`src/rtl/frs_message_queue.sv`:
```
// FRS Message queue: buffers received FRS Messages for the FRS Queuing capability,
// presents the oldest entry as the queue register and raises received/overflow set pulses.
module frs_message_queue #(
  parameter int DEPTH     = 8,
  parameter int FUNC_ID_W = 16,
  parameter int REASON_W  = 4
) (
  input  logic                 clk,
  input  logic                 rst_n,
  input  logic                 link_dl_down,
  input  logic                 msg_valid,
  input  logic [FUNC_ID_W-1:0] msg_func_id,
  input  logic [REASON_W-1:0]  msg_reason,
  input  logic                 sw_dequeue,
  output logic [31:0]          queue_reg,
  output logic [11:0]          queue_depth,
  output logic [11:0]          queue_max_depth,
  output logic                 queue_empty,
  output logic                 queue_full,
  output logic                 frs_message_received_set,
  output logic                 frs_message_overflow_set
);

  localparam int PW = (DEPTH > 1) ? $clog2(DEPTH) : 1;
  localparam int CW = $clog2(DEPTH + 1);
  localparam int EW = FUNC_ID_W + REASON_W;
  localparam logic [CW-1:0] FULL_CNT = CW'(DEPTH);
  localparam logic [PW-1:0] LAST_PTR = PW'(DEPTH - 1);

  logic [EW-1:0] mem [DEPTH];
  logic [PW-1:0] wr_ptr_q, wr_ptr_d, rd_ptr_q, rd_ptr_d;
  logic [CW-1:0] count_q, count_d;
  logic [EW-1:0] head_q, head_d;
  logic          rcv_q, ovf_q;
  logic          enq, deq, ovf;
  logic [EW-1:0] new_entry;

  function automatic logic [PW-1:0] ptr_inc(input logic [PW-1:0] p);
    return (p == LAST_PTR) ? '0 : p + PW'(1);
  endfunction

  assign new_entry = {msg_reason, msg_func_id};

  // A same-cycle dequeue frees the slot, so a full queue still accepts the message.
  assign deq = !link_dl_down && sw_dequeue && (count_q != '0);
  assign enq = !link_dl_down && msg_valid && ((count_q != FULL_CNT) || deq);
  assign ovf = !link_dl_down && msg_valid && (count_q == FULL_CNT) && !deq;

  always_comb begin
    wr_ptr_d = wr_ptr_q;
    rd_ptr_d = rd_ptr_q;
    count_d  = count_q;
    head_d   = head_q;
    if (link_dl_down) begin
      wr_ptr_d = '0;
      rd_ptr_d = '0;
      count_d  = '0;
      head_d   = '0;
    end else begin
      if (enq) wr_ptr_d = ptr_inc(wr_ptr_q);
      if (deq) rd_ptr_d = ptr_inc(rd_ptr_q);
      if (enq && !deq) count_d = count_q + CW'(1);
      if (deq && !enq) count_d = count_q - CW'(1);
      // New head may be the slot being written this cycle, which memory does not hold yet.
      if (count_d == '0)                   head_d = '0;
      else if (enq && rd_ptr_d == wr_ptr_q) head_d = new_entry;
      else                                  head_d = mem[rd_ptr_d];
    end
  end

  always_ff @(posedge clk) begin
    if (enq) mem[wr_ptr_q] <= new_entry;
  end

  always_ff @(posedge clk or negedge rst_n) begin
    if (!rst_n) begin
      wr_ptr_q <= '0;
      rd_ptr_q <= '0;
      count_q  <= '0;
      head_q   <= '0;
      rcv_q    <= 1'b0;
      ovf_q    <= 1'b0;
    end else begin
      wr_ptr_q <= wr_ptr_d;
      rd_ptr_q <= rd_ptr_d;
      count_q  <= count_d;
      head_q   <= head_d;
      rcv_q    <= enq;
      ovf_q    <= ovf;
    end
  end

  assign queue_reg                = 32'(head_q);
  assign queue_depth              = 12'(count_q);
  assign queue_max_depth          = 12'(DEPTH);
  assign queue_empty              = (count_q == '0);
  assign queue_full               = (count_q == FULL_CNT);
  assign frs_message_received_set = rcv_q;
  assign frs_message_overflow_set = ovf_q;

endmodule
```
`config.mk`:
```
export PLATFORM = ihp-sg13g2
export DESIGN_NAME = frs_message_queue
export DESIGN_NICKNAME = d
export VERILOG_FILES = /design/src/rtl/frs_message_queue.sv
export SDC_FILE = /design/constraint.sdc
export NUM_CORES = 1
export LEC_CHECK = 0
export BUFFER_PORTS_ARGS = -buffer_cell sg13g2_buf_4
export CORE_MARGIN = 25
export CORE_UTILIZATION = 25
export CTS_BUF_LIST = sg13g2_buf_2
export DETAILED_ROUTE_END_ITERATION = 8
export PLACE_DENSITY_LB_ADDON = 0.1
export SLEW_MARGIN = 0
export SYNTH_ARGS = -nofsm -noshare
export SYNTH_HDL_FRONTEND = slang
export SYNTH_SLANG_ARGS = --single-unit
```
`constraint.sdc`:
```
create_clock -name clk -period 1.6 [get_ports clk]
set_input_delay 0.16 -clock clk [delete_from_list [all_inputs] [get_ports clk]]
set_output_delay 0.16 -clock clk [all_outputs]
set_load 0.02 [all_outputs]
```
; Word-level counts from Yosys, hierarchy flattened
; Memories as Yosys holds them, arrays and structs flattened.
; Index checks and enable logic that the tools add are counted.
[op_classes]
add_sub_neg = 4
mul = 0
n_div = 0
n_lt_le_gt_ge = 0
n_eq_ne = 5
n_shift = 0
muxes = 16
bitwise = 0
reduce_logical = 17
[ops]
columns = cell, count
row1 = $mux 20, 3
row2 = $mux 3, 7
row3 = $mux 4, 4
row4 = $logic_and 1x1->1, 9
row5 = $logic_not 4->1, 2
row6 = $add 3x1->3 const B, 2
row7 = $eq 3x3->1 const B, 2
row8 = $add 4x1->4 const B, 1
row9 = $eq 4x4->1 const B, 1
row10 = $ne 4x4->1 const B, 1
row11 = $reduce_bool 4->1, 1
row12 = $sub 4x1->4 const B, 1
row13 = $eq 3x3->1, 1
row14 = $logic_not 1->1, 3
row15 = $mux 1, 2
row16 = $reduce_bool 2->1, 1
row17 = $logic_or 1x1->1, 1
[word_totals]
regBits = 32
latch_bits = 0
ram_bits = 160
rom_bits = 0
input_bits = 25
output_inout_bits = 60
wordCells = 49
mem_count = 1
[mem_list]
columns = memory, depth, width, rd, rd_ports_with_merged_regs, wr, line
row1 = mem, 8, 20, 1, 0, 1, 30  ; logic [EW-1:0] mem [DEPTH];

; Logic depth before layout (Yosys ltp)
[depth]
word_depth = 12
depth_mapped = 12
mapped_depth_nobuf = 7

; Worst setup path before layout
; OpenSTA, ideal clock, no wires.
[synth_path]
kind = register to register
startpoint = register count_q[2]
endpoint = register head_q[10]
setup_time_ns = 0.139
arrival_time_ns = 1.337
t_required_ns = 1.461
setup_slack_ns = 0.124
stages_incl_launch_ff = 11
n_path_buf = 4
synth_period_minus_slack_ns = 1.476
path_cell_list = dfrbpq_1 > buf_8 > or4_1 > buf_8 > nand2_2 > buf_8 > nor3_1 > nor4_2 > buf_8 > a221oi_1 > a221oi_1
[synth_between]
elab_chain_cells = 11
word_cells_on_any_way = 23
classes_between = add/sub (2) / eq/ne (2) / mux (8) / reduce/logical (10) / memory (1)
[synth_lines]
columns = element, line
row1 = "start, declared", 32  ; logic [CW-1:0] count_q, count_d;
row2 = "start signal, assigned", 86  ; count_q <= count_d;
row3 = "parallel branches: the longest is 9 deep, another holds $mem_v2 8x20", --
row4 = $mux 20 (*), 65  ; if (count_d == '0) head_d = '0;
row5 = $mux 20 (*), 54  ; if (link_dl_down) begin
row6 = named net head_d[10], 33  ; logic [EW-1:0] head_q, head_d;
row7 = "end signal, assigned", 80  ; head_q <= '0;
row8 = "end signal, assigned", 87  ; head_q <= head_d;
row9 = "end, declared", 33
; Mark *: on every way through the listed nets, which the timed path passes. The select of a mux whose other input is x is not followed.
; A chain may end at the register's enable or synchronous reset.

; Final worst setup path
[layout_path]
startpoint = register count_q[1]
endpoint = register head_q[15]
; The elaborated chain is that of the path after synthesis.

==> flow_summary.toml <==
[run_status]
status = "finished, violations left"
violations = "fanout limit"

[grt]
antenna_found_initial = 0
grt_pass1_wl_um = 62200
grt_max_degree = 17
grt_overflow = 0
grtUsageTotal_pct = 5.38
grt_pass1_vias = 8475

[cts]
cts_tree = "built"
htreeDepth = 5
cts_root_buf = "buf_2"
cts_made_buffers = 49
cts.clk_slew.worst_paths_ns = 0.07
cts_sinks = 192
clock_path_buffers = 3
clock_latency_ns = 0.49

[detailed_routing]
drt_first_pass_iters = 4
antenna_left = 0
drc = 0
viasPerCell = 5.68
wire_per_inst_um = 31.8
drt_iter0_drc = 261
wirelength_um = 42400
via_count = 7576

[cells_and_area]
instances_no_fill = 1333
final_cell_mix = "mux2_1 (196), dfrbpq_1 (191), tiehi (161)"
areaGrowthSynthToFinish_pct = 20.1
layout-drive-gt1-share_pct = 15.6
final_nets = 1359
fillCellCount = 4851
final_util_pct = 30.6
stdcell_area_mm2 = 0.0224
regArea_mm2 = 0.00941
final_common_cell = "mux2_1"
multi_input_area_mm2 = 0.00777

[logic_synthesis]
yosysTopAreaCell = "dfrbpq_1"
synth_top_cell_area_share_pct = 50.4
ys_ff_latch = 192
synthTopCellsByArea = "dfrbpq_1 (50%), mux2_1 (19%), o21ai_1 (5.4%)"
yosysWarnings = 1
avgSynthCellArea_um2 = 18.9
ys_seq_area_share_pct = 50.4
synth_flop_cell = "dfrbpq_1"
postSynthCellCount = 990
syn_area_mm2 = 0.0187
synth_cell_type_count = 40

[sta]
fmax_mhz = 651
skew_ns = 0.0229
hold_viol = 0
fin_tns_setup_ns = 0
worstMarginPinSlew_ns = 0.279
setup_viol = 0
drv_fanout = 1
slew_headroom_pct = 88.9
min_period_ns = 1.54
rsz0062_at_grt = "yes"
slew_viol_final = 0
fin_crit_sh_pct = 95.9

[floorplanning]
die_w_um = 323
initial_utilization_pct = 25.5
n_tap_cell = 0
pin_count = 85
die_h_um = 323
core-area_mm2 = 0.0732
rows = 71
die-area_mm2 = 0.105

[pwr]
power.total_mw = 10.9
p_leak_nw = 3280
cellPowerDensity_mw_per_mm2 = 484
vdd_drop_max_uv = 6820

[run]
drv_cap = 0

[worst_setup_path]
path_class = "flip-flop to flip-flop"
r2r_start = "count_q[1]"
worstPathRequired_ns = 1.94
startpoint = "count_q[1]"
endpoint_kind = "flip-flop"
crit_arrival_ns = 1.87
cp_max_fo = 7
cp-start-kind = "flip-flop"

[placed_design]
gp_congestion = 0.468
dpl_cell_area_mm2 = 0.0213
hpwl_um = 33500
dp_cells = 1249
portBuffers = 52

[hold_path]
min_from = "sw_dequeue"
min_path_type = "primary input to flip-flop"
[report_power, final]
| group | internal (mW) | total, mW | switching (mW) |
|---|---|---|---|
| sequential | 7.23 | 7.46 | 0.227 |
| combinational | 0.845 | 1.65 | 0.802 |
| clock | 0.611 | 1.75 | 1.13 |
| total | 8.69 | 10.9 | 2.16 |
[cell type report]
class	instances	area share [%]
Antenna cell	1	0.0243
Tie cell	192	6.21
Sequential cell	192	42.0
Multi-Input combinational cell	626	34.6
Timing Repair Buffer	244	14.4
Inverter	29	0.785
Clock buffer	49	1.98
[critical path, stage by stage (launching register included)]
cell      delay [ns]
dfrbpq_2        0.20
or4_1           0.23
buf_8           0.10
nand3b_1        0.05
a21oi_1         0.09
nor4_2          0.24
buf_2           0.17
buf_8           0.09
a221oi_1        0.09
a221oi_1        0.14
[state kept, by name (all words and copies together) (netlist names)]
signal / count
count_q: 4
frs_message_received_set: 1
frs_message_overflow_set: 1
wr_ptr_q: 3
mem: 160
head_q: 20
rd_ptr_q: 3
[kinds of logic (layout without fill, tap and decap cells)]
kind of cell	after synthesis	after routing	share of synthesized area (%)
AO/OA/AOI/OAI	211	211	11.8
XOR/XNOR	7	7	0.544
buffers and inverters	170	322	8.19
flip-flops	192	192	50.4
multiplexers	196	196	19.1
other	2	193	0.0778
AND/OR/NAND/NOR	212	212	9.90
[routing by layer]
layer / track usage, % / routed length [µm]
Metal2: 11.1 / 19400
Metal5: 0 / 0
Metal4: 0 / 558
Metal3: 10.4 / 22500
[path summary, 6_finish.rpt]
path                       slack (ns)  cells after the start         end
max                              0.06                      9  head_q[15]
min                               0.1                      5  count_q[1]
max reg2reg                      0.06                      9  head_q[15]
min reg2reg                      0.29                      2  mem[5][16]
max in group asynchronous        0.96                      3   head_q[6]
min in group asynchronous        0.30                      2  head_q[11]
[through the flow]
step / worst slack (ns) / hold slack, ns
floorplan: 0.124 / 0.257
global placement: -0.0602 / 0.272
detailed placement: -0.0400 / 0.275
CTS: 0.00294 / 0.0472
global route: -0.0931 / 0.0117
finish: 0.0648 / 0.0984
[Yosys cell counts (4+ instances only)]
cell type / n
buf_2: 31
xnor2_1: 5
and3_1: 19
a221oi_1: 44
nor2b_1: 4
nand2b_1: 9
buf_8: 15
dfrbpq_1: 192
nor3_1: 4
buf_4: 4
a22oi_1: 23
nand2_1: 110
a21oi_1: 28
mux2_1: 196
buf_1: 91
inv_1: 27
nor2_1: 17
nand3_1: 24
o21ai_1: 112
nand3b_1: 4
[timing repair]
action	4_1_cts	5_1_grt
setup buffers	0	10
pin swaps	0	30
endpoints found under the setup margin	37	61
hold buffers	24	1
resized for setup	4	27
hold endpoints to repair	193	1
Note: power is estimated with default switching activity, not from simulation.
